**src/rtl/ac97_sample_arbiter.sv**
```systemverilog
// ac97_sample_arbiter: round-robin arbiter with a burst quantum.
// It shares the sys-clock write port of the AC97 sample FIFO between the CPU
// sample register (A) and the tone/DMA source (B). A one-entry output register
// holds the chosen sample and stalls on fifo_full, so samples are never lost or
// duplicated.
module ac97_sample_arbiter #(
    parameter int DATA_WIDTH  = 20,
    parameter int BURST       = 4,
    parameter int COUNT_WIDTH = 32
) (
    input  logic                   clk,
    input  logic                   rst,
    input  logic                   enable,
    input  logic                   a_valid,
    input  logic [DATA_WIDTH-1:0]  a_data,
    output logic                   a_ready,
    input  logic                   b_valid,
    input  logic [DATA_WIDTH-1:0]  b_data,
    output logic                   b_ready,
    input  logic                   fifo_full,
    output logic                   fifo_wr_en,
    output logic [DATA_WIDTH-1:0]  fifo_din,
    output logic [1:0]             owner,
    output logic [COUNT_WIDTH-1:0] sample_count
);

    localparam int            BW         = (BURST > 1) ? $clog2(BURST) : 1;
    localparam logic [BW-1:0] BURST_LAST = BW'(BURST - 1);

    // The encoding doubles as the owner output: 00 idle, 01 A, 10 B.
    typedef enum logic [1:0] {
        IDLE    = 2'b00,
        GRANT_A = 2'b01,
        GRANT_B = 2'b10
    } state_t;

    state_t                 state_q, state_d;
    logic                   last_owner_q, last_owner_d;  // 0 = A, 1 = B
    logic [BW-1:0]          burst_cnt_q, burst_cnt_d;
    logic                   out_valid_q, out_valid_d;
    logic [DATA_WIDTH-1:0]  out_data_q, out_data_d;
    logic [COUNT_WIDTH-1:0] sample_count_q, sample_count_d;

    logic can_load;
    logic accept_a;
    logic accept_b;
    logic accept;
    logic own_is_b;
    logic own_valid;
    logic oth_valid;

    // The output register can take a new sample when it is empty or emptying this cycle.
    assign fifo_wr_en   = out_valid_q & ~fifo_full;
    assign can_load     = ~out_valid_q | fifo_wr_en;
    assign a_ready      = (state_q == GRANT_A) & can_load;
    assign b_ready      = (state_q == GRANT_B) & can_load;
    assign accept_a     = a_valid & a_ready;
    assign accept_b     = b_valid & b_ready;
    assign accept       = accept_a | accept_b;
    assign fifo_din     = out_data_q;
    assign owner        = state_q;
    assign sample_count = sample_count_q;

    // Next ownership: grant from IDLE, then hand over on burst end, owner drop or disable.
    always_comb begin
        state_d      = state_q;
        last_owner_d = last_owner_q;
        burst_cnt_d  = burst_cnt_q;
        own_is_b     = (state_q == GRANT_B);
        own_valid    = own_is_b ? b_valid : a_valid;
        oth_valid    = own_is_b ? a_valid : b_valid;
        case (state_q)
            IDLE: begin
                if (enable) begin
                    if (a_valid && b_valid) begin
                        state_d = last_owner_q ? GRANT_A : GRANT_B;
                    end else if (a_valid) begin
                        state_d = GRANT_A;
                    end else if (b_valid) begin
                        state_d = GRANT_B;
                    end
                end
            end
            GRANT_A, GRANT_B: begin
                // A stalled owner (valid but FIFO full) keeps the grant indefinitely.
                if ((accept && (burst_cnt_q == BURST_LAST)) || !own_valid || !enable) begin
                    last_owner_d = own_is_b;
                    burst_cnt_d  = '0;
                    if (enable && oth_valid) begin
                        state_d = own_is_b ? GRANT_A : GRANT_B;
                    end else if (enable && own_valid) begin
                        state_d = state_q;
                    end else begin
                        state_d = IDLE;
                    end
                end else if (accept) begin
                    burst_cnt_d = burst_cnt_q + 1'b1;
                end
            end
            default: begin
                state_d = IDLE;
            end
        endcase
    end

    // Output register load/drain and the written-sample counter.
    always_comb begin
        out_valid_d    = out_valid_q;
        out_data_d     = out_data_q;
        sample_count_d = sample_count_q + COUNT_WIDTH'(fifo_wr_en);
        if (accept_a) begin
            out_valid_d = 1'b1;
            out_data_d  = a_data;
        end else if (accept_b) begin
            out_valid_d = 1'b1;
            out_data_d  = b_data;
        end else if (fifo_wr_en) begin
            out_valid_d = 1'b0;
        end
    end

    // State and datapath registers; reset discards any held sample.
    always_ff @(posedge clk or posedge rst) begin
        if (rst) begin
            state_q        <= IDLE;
            last_owner_q   <= 1'b1;
            burst_cnt_q    <= '0;
            out_valid_q    <= 1'b0;
            out_data_q     <= '0;
            sample_count_q <= '0;
        end else begin
            state_q        <= state_d;
            last_owner_q   <= last_owner_d;
            burst_cnt_q    <= burst_cnt_d;
            out_valid_q    <= out_valid_d;
            out_data_q     <= out_data_d;
            sample_count_q <= sample_count_d;
        end
    end

endmodule

```
**config.mk**
```make
export PLATFORM = asap7
export DESIGN_NAME = ac97_sample_arbiter
export DESIGN_NICKNAME = d
export VERILOG_FILES = /design/src/rtl/ac97_sample_arbiter.sv
export SDC_FILE = /design/constraint.sdc
export NUM_CORES = 1
export LEC_CHECK = 0
export BUFFER_PORTS_ARGS = -buffer_cell BUFx4_ASAP7_75t_R
export CORE_MARGIN = 1
export CORE_UTILIZATION = 55
export CORNER = WC
export CTS_BUF_LIST = BUFx4_ASAP7_75t_R BUFx8_ASAP7_75t_R
export DETAILED_ROUTE_END_ITERATION = 16
export PLACE_DENSITY = 0.84
export REMOVE_ABC_BUFFERS = 1
export SLEW_MARGIN = 20
export SYNTH_ARGS = -nofsm -noshare
export SYNTH_HDL_FRONTEND = slang
export SYNTH_SLANG_ARGS = --single-unit
```
**constraint.sdc**
```tcl
# times in ps, capacitances in fF
create_clock -name clk -period 600 [get_ports clk]
set_input_delay 60 -clock clk [delete_from_list [all_inputs] [get_ports clk]]
set_output_delay 60 -clock clk [all_outputs]
set_load 3 [all_outputs]
```
After elaboration in Yosys (flattened, before gate mapping)
Index checks and enable logic that the tools add are counted.
{ "word_totals": {"regBits": 58, "output_inout_bits": 57} }
{ "op_classes": {"bitwise": 9, "add_sub_neg": 2, "n_eq_ne": 7, "muxes": 19, "n_reduce_logical": 16} }
{ "ops": {"columns": ["cell", "n"], "rows": [
  ["20-bit 2-to-1 mux", 2],
  ["32-bit by 1-bit adder with 32-bit output", 1],
  ["2-bit 2-to-1 mux", 11],
  ["1-bit bitwise AND", 5],
  ["1-bit 2-to-1 mux", 5],
  ["2-bit equality test (second input constant)", 2],
  ["1-bit logical AND", 4],
  ["2-bit != test (second input constant)", 2],
  ["4-bit != test (second input constant)", 1],
  ["2-bit case mux with 2 select lines", 1],
  ["2-bit AND reduction", 2],
  ["4-bit AND reduction", 1],
  ["2-bit nonzero test", 2],
  ["3-bit != test (second input constant)", 1],
  ["3-bit nonzero test", 1],
  ["2-bit by 1-bit adder with 2-bit output (second input constant)", 1],
  ["2-bit by 1-bit equality test with 1-bit output (second input constant)", 1],
  ["1-bit logical NOT", 2],
  ["2-bit logical NOT", 1],
  ["1-bit logical OR", 2],
  ["1-bit NOT", 2],
  ["1-bit OR", 2],
  ["2-bit OR reduction", 1]
]} }

Longest topological paths before layout
Gate-level depths: netlist of the first run.
{ "depth": {"word_depth": 11, "ltp_mapped": 7} }

Worst setup path after synthesis of the first run
No wires, ideal clock.
{ "synth_path": {"path_kind": "register to register", "start": "register out_valid_q", "end": "register sample_count_q[31] (netlist: sample_count[31])", "path_buffers": 1, "synth_period_minus_slack_ps": 511.7, "stages_incl_launch_ff": 7, "setup_slack_ps": 88.3, "arrival_ps": 473.1, "path_cell_list": "DFFASRHQNx1 OR5x2 OR4x1 BUFx6f OR3x2 OR5x1 XNOR2x1"} }
{ "synth_via": {"elab_chain_cells": 2} }
{ "synth_rtl": {"columns": ["item", "line_no", "text"], "rows": [
  ["start, declared", "40", "logic out_valid_q, out_valid_d;"],
  ["start signal, assigned", "135", "out_valid_q <= out_valid_d;"],
  ["1-bit bitwise AND", "53", "assign fifo_wr_en = out_valid_q & ~fifo_full;"],
  ["32-bit by 1-bit adder with 32-bit output", "110", "sample_count_d = sample_count_q + COUNT_WIDTH'(fifo_wr_en);"],
  ["net sample_count_d[31]", "42", "logic [COUNT_WIDTH-1:0] sample_count_q, sample_count_d;"],
  ["end signal, assigned", "137", "sample_count_q <= sample_count_d;"],
  ["end, declared", "42", null]
]} }
The timed path passes the listed nets, and every way through them passes these cells.
A chain may end at the register's enable or synchronous reset.

Worst setup path after layout of the first run
{ "layout_path": {"start": "register out_valid_q", "end": "register sample_count_q[21] (netlist: sample_count[21])"} }
Same word-level chain as after synthesis.

==> out/qor.yml, run 1 <==
cts-hold-fix-buffers: 0
wl_per_cell_um: 1.59
drive_gt1_frac: 0.383
yosysMostFrequentCell: "INVx1"
port_buffers: 102
async_flop_share: 1.00
power_per_cell_area_mw_per_mm2: 6480
track_usage: 0.0919
ant_nets: 0
syn2layout_area_growth_pct: 33.1
required_ps: 658
setup.worst_path.start: "out_valid_q"
post-cts-setup-buffers: 0
dp_hpwl_um: 709
comb_power_share: 0.492
yosysTopAreaCell: "DFFASRHQNx1"
wl_um: 892
setup_violations: 0
grt_pass1_vias: 3251
cts_tree: "built"
max_stage_delay_ps: 116
hold_slack_ps: 25.0
swShare: 0.363
netlist_top_cells_area: "DFFASRHQNx1 47%, OA21x2 6.6%, XNOR2x2 6.2%"
finalMaxSlewViolations: 0
drtIter0Drc: 88
wl_m4_um: 143
design_area_um2: 61.8
n_antenna_cell: 0
post-route-min-period_ps: 515
worstSetupStartpointType: "register"
netlist_instances: 335
coreArea_um2: 81.3
maxCapViolations: 0
clkSlewWorstSetupHoldPaths_ps: 28
ir_worst_vdd_mv: 1.89
grt_max_degree: 43
tightest_slew_ps: 220
cts_buffers: 9
final_nets: 541
p_int_mw: 0.255
cp_cell_sequence: "OR5x2 > OR4x2 > OR3x1 > OR4x1 > XNOR2x2"
io_pins: 103
cp_max_fo: 6
gp_congestion: 0.529
clock_power_share: 0.140
die_w_um: 11.2
status: "completed"
end_kind: "register"
ys_seq_area_frac: 0.473
grt_pass1_wl_um: 1490
cts_htree_levels: 3
insertion_delay_ps: 87
post_dp_cell_area_um2: 60.6
fill_cells: 421
slowest_stage: "DFFASRHQNx1"
seqPwrFrac: 0.368
numClockSinks: 58
synth_flop_cell: "DFFASRHQNx1"
die_y_um: 11.2
die-area_um2: 125
hp-class: "in2async"
p_leak_nw: 610
ys_seq_elements: 58
rows: 33
rr_endpoint: "sample_count[21]"
wl_m2_um: 302
synthTopCellsByCount: "60 x INVx1, 58 x DFFASRHQNx1, 30 x OA21x2, 26 x AND3x1, 25 x NAND2x1"
drc: 0
fin_skew_ps: 5.55
initial_core_util: 0.571
overflow: 0
routed_via_density: 6.14
hold_viol_final: 0
reg2reg_depth: 5
rrSetupSlack_ps: 85
ys_warn_count: 1
reg2reg_from: "out_valid_q"
max_freq_mhz: 1940
min_period_over_period: 0.859
cp.arrival_ps: 573
cts_resized: 0
rsz0062_at_grt: "false"
slew_headroom: 0.312
synth.distinct_cells: 27
synth_top_cell_area_share: 0.473
syn_area_um2: 46.5
clockBufferDepth: 2
firstDrtPassIters: 4
via_count: 3451
postSynthAreaPerCell_um2: 0.139
worstSetupPathType: "reg2reg"
switching_power_mw: 0.146
wl_m3_um: 396
clock_tree.root_cell: "BUFx4"
## per-stage QoR
step / std cells / power (mW) / utilization / TNS, ps / worst slack, ps
after detailed placement: 550 / 0.347 / 0.745 / 0 / 92.9
after floorplan: 378 / 0.282 / - / -869 / -65.8
after CTS: 562 / 0.402 / 0.760 / 0 / 87.0
after global placement: 550 / 0.345 / 0.745 / 0 / 98.4
after global routing: 562 / 0.416 / 0.760 / 0 / 79.6
final: 562 / 0.401 / 0.760 / 0 / 84.7
## worst max-delay path: cells and delay by family, from the launching register on
kind,cells,cell delay (ps)
xor+xnor,1,46
flops,1,116
simple gates,4,323
## worst max-delay path by stage
stage	slack, ps	cells past startpoint	endpoint
4_1_cts	87	5	sample_count[21]
3_5_place_dp	93	5	sample_count[21]
3_3_place_gp	98	5	sample_count[21]
5_1_grt	80	5	sample_count[21]
2_1_floorplan	-66	5	burst_cnt_q[1]
6_report	85	5	sample_count[21]
## power groups by stage
| stage | sequential [mW] | clock [mW] | combinational, mW |
|---|---|---|---|
| 6_report | 0.147 | 0.0563 | 0.197 |
| 5_1_grt | 0.150 | 0.0595 | 0.207 |
| 4_1_cts | 0.147 | 0.0563 | 0.199 |
| 3_5_place_dp | 0.149 | 0 | 0.198 |
| 3_3_place_gp | 0.148 | 0 | 0.197 |
| 2_1_floorplan | 0.145 | 0 | 0.136 |
## cells by family (layout without fill, tap and decap cells)
group | after synthesis | in the layout | share of synthesized area
compound gates | 75 | 75 | 0.166
other cells | 1 | 58 | 0.000942
flops | 58 | 58 | 0.473
simple gates | 108 | 108 | 0.213
buf+inv | 74 | 178 | 0.0800
xor+xnor | 19 | 19 | 0.0659
## cells in the final DEF (no fill, tap or decap)
cell type	netlist	final
BUFx4	0	112
INVx1	60	59
DFFASRHQNx1	58	58
TIEHIx1	1	58
OA21x2	30	30
AND3x1	26	26
NAND2x1	25	25
AO21x1	24	24
XNOR2x2	18	18
OR3x1	14	14
OAI21x1	11	11
AND2x2	11	11
OR4x1	11	11
NOR2x1	8	8
AOI21x1	5	5
OR5x1	4	4
OR2x2	3	3
BUFx2	13	3
OA211x2	2	2
OR5x2	2	2
OR4x2	2	2
OA22x2	1	1
AOI211x1	1	1
OAI22x1	1	1
OR3x2	1	1
XNOR2x1	1	1
OR2x4	1	1
INVx3	0	1
INVx2	0	1
BUFx8	0	1
BUFx6f	1	1
## cell type report
cell class	count	area (um^2)	share of cell area
multi-input combinational	202	20.7	0.335
clock inverter	1	0.0583	0.000943
clock buffer	11	1.20	0.0193
tap	66	1.92	0.0311
sequential	58	22.0	0.356
timing repair buffer	106	10.8	0.174
tie	58	2.54	0.0410
inverter	60	2.65	0.0429
## state kept, by name, indices dropped and copies added, names as in the netlist
register,flops
out_valid_q,1
burst_cnt_q,2
last_owner_q,1
owner,2
fifo_din,20
sample_count,32
## metal layers
| layer | global-route usage | part of all wire |
|---|---|---|
| M7 | 0 | 0 |
| M6 | 0 | 0 |
| M5 | 0.0361 | 0.056 |
| M4 | 0.0627 | 0.16 |
| M3 | 0.161 | 0.44 |
| M2 | 0.198 | 0.34 |
No activity file was read; power rests on OpenSTA's default activity.
==> run 2: changes to the inputs <==
--- a/config.mk
+++ b/config.mk
@@ -9,10 +9,9 @@
 export CORE_MARGIN = 1
 export CORE_UTILIZATION = 55
 export CORNER = WC
-export CTS_BUF_LIST = BUFx4_ASAP7_75t_R BUFx8_ASAP7_75t_R
+export CTS_BUF_LIST = BUFx8_ASAP7_75t_R
 export DETAILED_ROUTE_END_ITERATION = 16
 export PLACE_DENSITY = 0.84
-export REMOVE_ABC_BUFFERS = 1
 export SLEW_MARGIN = 20
 export SYNTH_ARGS = -nofsm -noshare
 export SYNTH_HDL_FRONTEND = slang
==> out/qor.yml, run 2 (same netlist as run 1, synthesis figures left out) <==
p_leak_nw: 627
grt_max_degree: 45
p_int_mw: 0.273
ant_nets: 0
wl_m4_um: 128
drive_gt1_frac: 0.388
cts_resized: 0
insertion_delay_ps: 74
max_stage_delay_ps: 114
hold_viol_final: 0
gp_congestion: 0.542
syn2layout_area_growth_pct: 35.0
fin_skew_ps: 4.96
reg2reg_from: "out_valid_q"
cts-hold-fix-buffers: 0
drtIter0Drc: 86
clkSlewWorstSetupHoldPaths_ps: 21
switching_power_mw: 0.153
power_per_cell_area_mw_per_mm2: 6810
cp_max_fo: 6
dp_hpwl_um: 742
wl_um: 936
port_buffers: 102
wl_per_cell_um: 1.65
ir_worst_vdd_mv: 2.11
critPathBufInv: 0
min_period_over_period: 0.860
cts_htree_levels: 3
numClockSinks: 58
firstDrtPassIters: 4
cpLargestDelayFamily: "simple AND/OR/NAND/NOR gates"
swShare: 0.358
worstSetupPathType: "reg2reg"
rsz0062_at_grt: "false"
drc: 0
post-route-min-period_ps: 516
tightest_slew_ps: 221
status: "completed"
worstSetupStartpointType: "register"
slew_headroom: 0.309
required_ps: 642
fill_cells: 430
seqPwrFrac: 0.346
final_nets: 542
post-cts-setup-buffers: 0
initial_core_util: 0.571
hold_end: "owner[0]"
mostFrequentLayoutCells: "102 x BUFx4, 59 x INVx1, 58 x DFFASRHQNx1, 58 x TIEHIx1, 30 x OA21x2"
comb_power_share: 0.465
cp.arrival_ps: 557
end_kind: "register"
cts_tree: "built"
io_pins: 103
track_usage: 0.0930
die_w_um: 11.2
slowest_stage: "DFFASRHQNx1"
rows: 33
largest_reg_flops: 32
wl_m3_um: 454
clock_tree.root_cell: "BUFx8"
via_count: 3513
n_antenna_cell: 0
power_mw: 0.427
rrSetupSlack_ps: 84
worstHoldStart: "b_valid"
reg2reg_depth: 5
clockBufferDepth: 2
die-area_um2: 125
grt_pass1_wl_um: 1520
coreArea_um2: 81.3
clock_power_share: 0.189
hp-class: "in2reg"
cp_cell_sequence: "OR5x2 > OR4x2 > OR3x1 > OR4x1 > XNOR2x2"
wl_m2_um: 310
tns_ps: 0
die_y_um: 11.2
holdPathStages: 3
setup_violations: 0
grt_pass1_vias: 3440
finalMaxSlewViolations: 0
max_freq_mhz: 1940
cts_buffers: 9
layout_commonest_cell: "BUFx4"
overflow: 0
maxCapViolations: 0
routed_via_density: 6.21
rr_endpoint: "sample_count[21]"
==> run 2: power groups by stage <==
stage / clock (mW) / sequential (mW) / combinational [mW]
2_1_floorplan: 0 / 0.144 / 0.141
3_5_place_dp: 0 / 0.149 / 0.199
5_1_grt: 0.0842 / 0.150 / 0.208
6_report: 0.0806 / 0.148 / 0.199
3_3_place_gp: 0 / 0.148 / 0.197
4_1_cts: 0.0811 / 0.148 / 0.200
==> run 2: layout make-up <==
class	instances	area [um^2]	area share
clock buffers	10	1.75	0.0279
clock inverters	5	0.365	0.00581
inverters	60	2.65	0.0423
multi-input cells	202	20.7	0.330
flip-flops and latches	58	22.0	0.351
well taps	66	1.92	0.0307
tie cells	58	2.54	0.0404
repair buffers	107	10.8	0.172
==> run 2: through the flow <==
step	area, um^2	setup slack [ps]	util	hold slack [ps]	cells
floorplan	48.9	88.3	-	79.1	392
global placement	60.6	99.2	0.745	82.5	551
detailed placement	60.6	92.4	0.745	85.1	551
CTS	62.7	87.4	0.771	42.2	566
global route	62.7	70.8	0.771	44.9	566
finish	62.7	84.2	0.771	43.5	566
==> run 2: worst max-delay path by stage <==
| stage | start | to | depth (start not counted) |
|---|---|---|---|
| 2_1_floorplan | out_valid_q | sample_count[31] | 6 |
| 4_1_cts | out_valid_q | sample_count[21] | 5 |
| 3_5_place_dp | sample_count[0] | sample_count[21] | 5 |
| 6_report | out_valid_q | sample_count[21] | 5 |
| 3_3_place_gp | out_valid_q | sample_count[21] | 5 |
| 5_1_grt | owner[0] | fifo_din[8] | 6 |
==> run 2: layer usage <==
metal	global-route usage	up-vias	part of all wire
M7	0	-	0
M6	0	0	0
M5	0.0283	0	0.046
M4	0.0500	54	0.14
M3	0.187	256	0.49
M2	0.192	1844	0.33
M1	-	1359	-
==> run 2: tightest hold or removal path: cells and delay by family <==
kind | cells | cell delay [ps]
simple gates | 1 | 32
compound gates | 1 | 13
buf+inv | 1 | 33
==> run 3: changes to the inputs <==
--- a/config.mk
+++ b/config.mk
@@ -7,11 +7,12 @@
 export LEC_CHECK = 0
 export BUFFER_PORTS_ARGS = -buffer_cell BUFx4_ASAP7_75t_R
 export CORE_MARGIN = 1
-export CORE_UTILIZATION = 55
+export CORE_UTILIZATION = 49
 export CORNER = WC
 export CTS_BUF_LIST = BUFx8_ASAP7_75t_R
 export DETAILED_ROUTE_END_ITERATION = 16
-export PLACE_DENSITY = 0.84
+export PLACE_DENSITY = 0.79
+export SETUP_SLACK_MARGIN = 2.0
 export SLEW_MARGIN = 20
 export SYNTH_ARGS = -nofsm -noshare
 export SYNTH_HDL_FRONTEND = slang
==> constraint.sdc (replaced) <==
# times in ps, capacitances in fF
create_clock -name clk -period 440 [get_ports clk]
set_input_delay 44 -clock clk [delete_from_list [all_inputs] [get_ports clk]]
set_output_delay 44 -clock clk [all_outputs]
set_load 3 [all_outputs]
==> out/qor.yml, run 3 (same netlist as run 1, synthesis figures left out) <==
fill_cells: 507
syn2layout_area_growth_pct: 44.8
post-route-min-period_ps: 468
end_kind: "register"
firstDrtPassIters: 2
regArea_um2: 22.0
wl_m4_um: 126
cts_buffers: 9
n_antenna_cell: 0
hp-class: "in2async"
clkSlewWorstSetupHoldPaths_ps: 20
port_buffers: 102
grt_pass1_vias: 3622
ir_worst_vdd_mv: 3.42
die_w_um: 11.7
numClockSinks: 58
cp.arrival_ps: 510
min_period_over_period: 1.06
cts_tree: "built"
rows: 35
setup_ws_ps: -27.8
routed_via_density: 5.95
grt_pass1_wl_um: 1600
required_ps: 482
rsz0062_at_grt: "true"
drive_gt1_frac: 0.447
critPathBufInv: 0
slowest_stage: "OR5x2"
wl_um: 987
die-area_um2: 138
p_leak_nw: 704
place_ws_ps: -28.4
drc: 0
violations: "setup timing"
wl_m3_um: 462
track_usage: 0.0900
worstSetupStartpointType: "register"
dp_hpwl_um: 781
multiInputGateArea_um2: 20.8
coreArea_um2: 91.3
cts-hold-fix-buffers: 0
design_area_um2: 67.2
fin_skew_ps: 3.23
hold_slack_ps: 12.7
final_nets: 597
max_freq_mhz: 2140
io_pins: 103
insertion_delay_ps: 73
power_per_cell_area_mw_per_mm2: 8980
cp_cell_sequence: "OR5x2 > OR4x1 > OR3x2 > OR5x1 > XNOR2x1"
grt_max_degree: 37
setup_violations: 10
slew_headroom: 0.594
wl_m2_um: 335
clockBufferDepth: 2
mostFrequentLayoutCells: "102 x BUFx4, 60 x INVx1, 58 x DFFASRHQNx1, 58 x TIEHIx1, 48 x BUFx2"
clock_tree.root_cell: "BUFx8"
drtIter0Drc: 116
die_y_um: 11.7
ant_nets: 0
cts_htree_levels: 3
layout_commonest_cell: "BUFx4"
cp_max_fo: 7
max_stage_delay_ps: 95
wl_per_cell_um: 1.58
gp_congestion: 0.517
via_count: 3718
hold_viol_final: 0
finalMaxSlewViolations: 0
initial_core_util: 0.509
cpLargestDelayFamily: "simple AND/OR/NAND/NOR gates"
post_dp_cell_area_um2: 63.9
maxCapViolations: 0
status: "finished, violations left"
worstSetupPathType: "reg2reg"
largest_reg_flops: 32
tightest_slew_ps: 130
overflow: 0
[run 3: routing by layer]
metal | track usage | vias up | share of wire
M7 | 0 | - | 0
M6 | 0 | 0 | 0
M5 | 0.0418 | 0 | 0.063
M4 | 0.0433 | 61 | 0.13
M3 | 0.170 | 263 | 0.47
M2 | 0.191 | 1925 | 0.34
M1 | - | 1469 | -
[run 3: stage by stage]
stage / util / instances / setup TNS, ps / power, mW
after global placement: 0.699 / 596 / -105 / 0.490
final: 0.736 / 625 / -165 / 0.604
after global routing: 0.736 / 625 / -285 / 0.625
after floorplan: - / 392 / -483 / 0.388
after CTS: 0.730 / 618 / -180 / 0.601
after detailed placement: 0.699 / 596 / -153 / 0.493
[run 3: cell type report]
class	instances	share of cell area
Tap cell	70	0.0304
Tie cell	58	0.0377
Clock inverter	5	0.00412
Inverter	60	0.0397
Clock buffer	10	0.0260
Multi-Input combinational cell	202	0.309
Sequential cell	58	0.327
Timing Repair Buffer	162	0.226
[run 3: timing repair]
action,4_1_cts,5_1_grt
setup endpoints to repair,12,34
pin swaps,8,11
endpoints found under the hold margin,0,0
setup buffers,7,7
gates resized for setup,6,2
[run 3: power by group]
group	switching (mW)	leakage (nW)	internal, mW	total, mW
sequential	0.0269	146	0.166	0.193
combinational	0.141	522	0.163	0.305
clock	0.0438	36.2	0.0623	0.106
total	0.212	704	0.391	0.604
[run 3: worst paths after layout]
path	from	to	slack (ps)	cells after the start
worst max-delay path	sample_count[2]	sample_count[31]	-28	5
worst min-delay path	rst	fifo_din[10]	13	2
worst max register to register	sample_count[2]	sample_count[31]	-28	5
worst min register to register	burst_cnt_q[1]	burst_cnt_q[1]	85	1
max in group asynchronous	rst	fifo_din[6]	289	3
min in group clk	b_valid	owner[0]	28	3
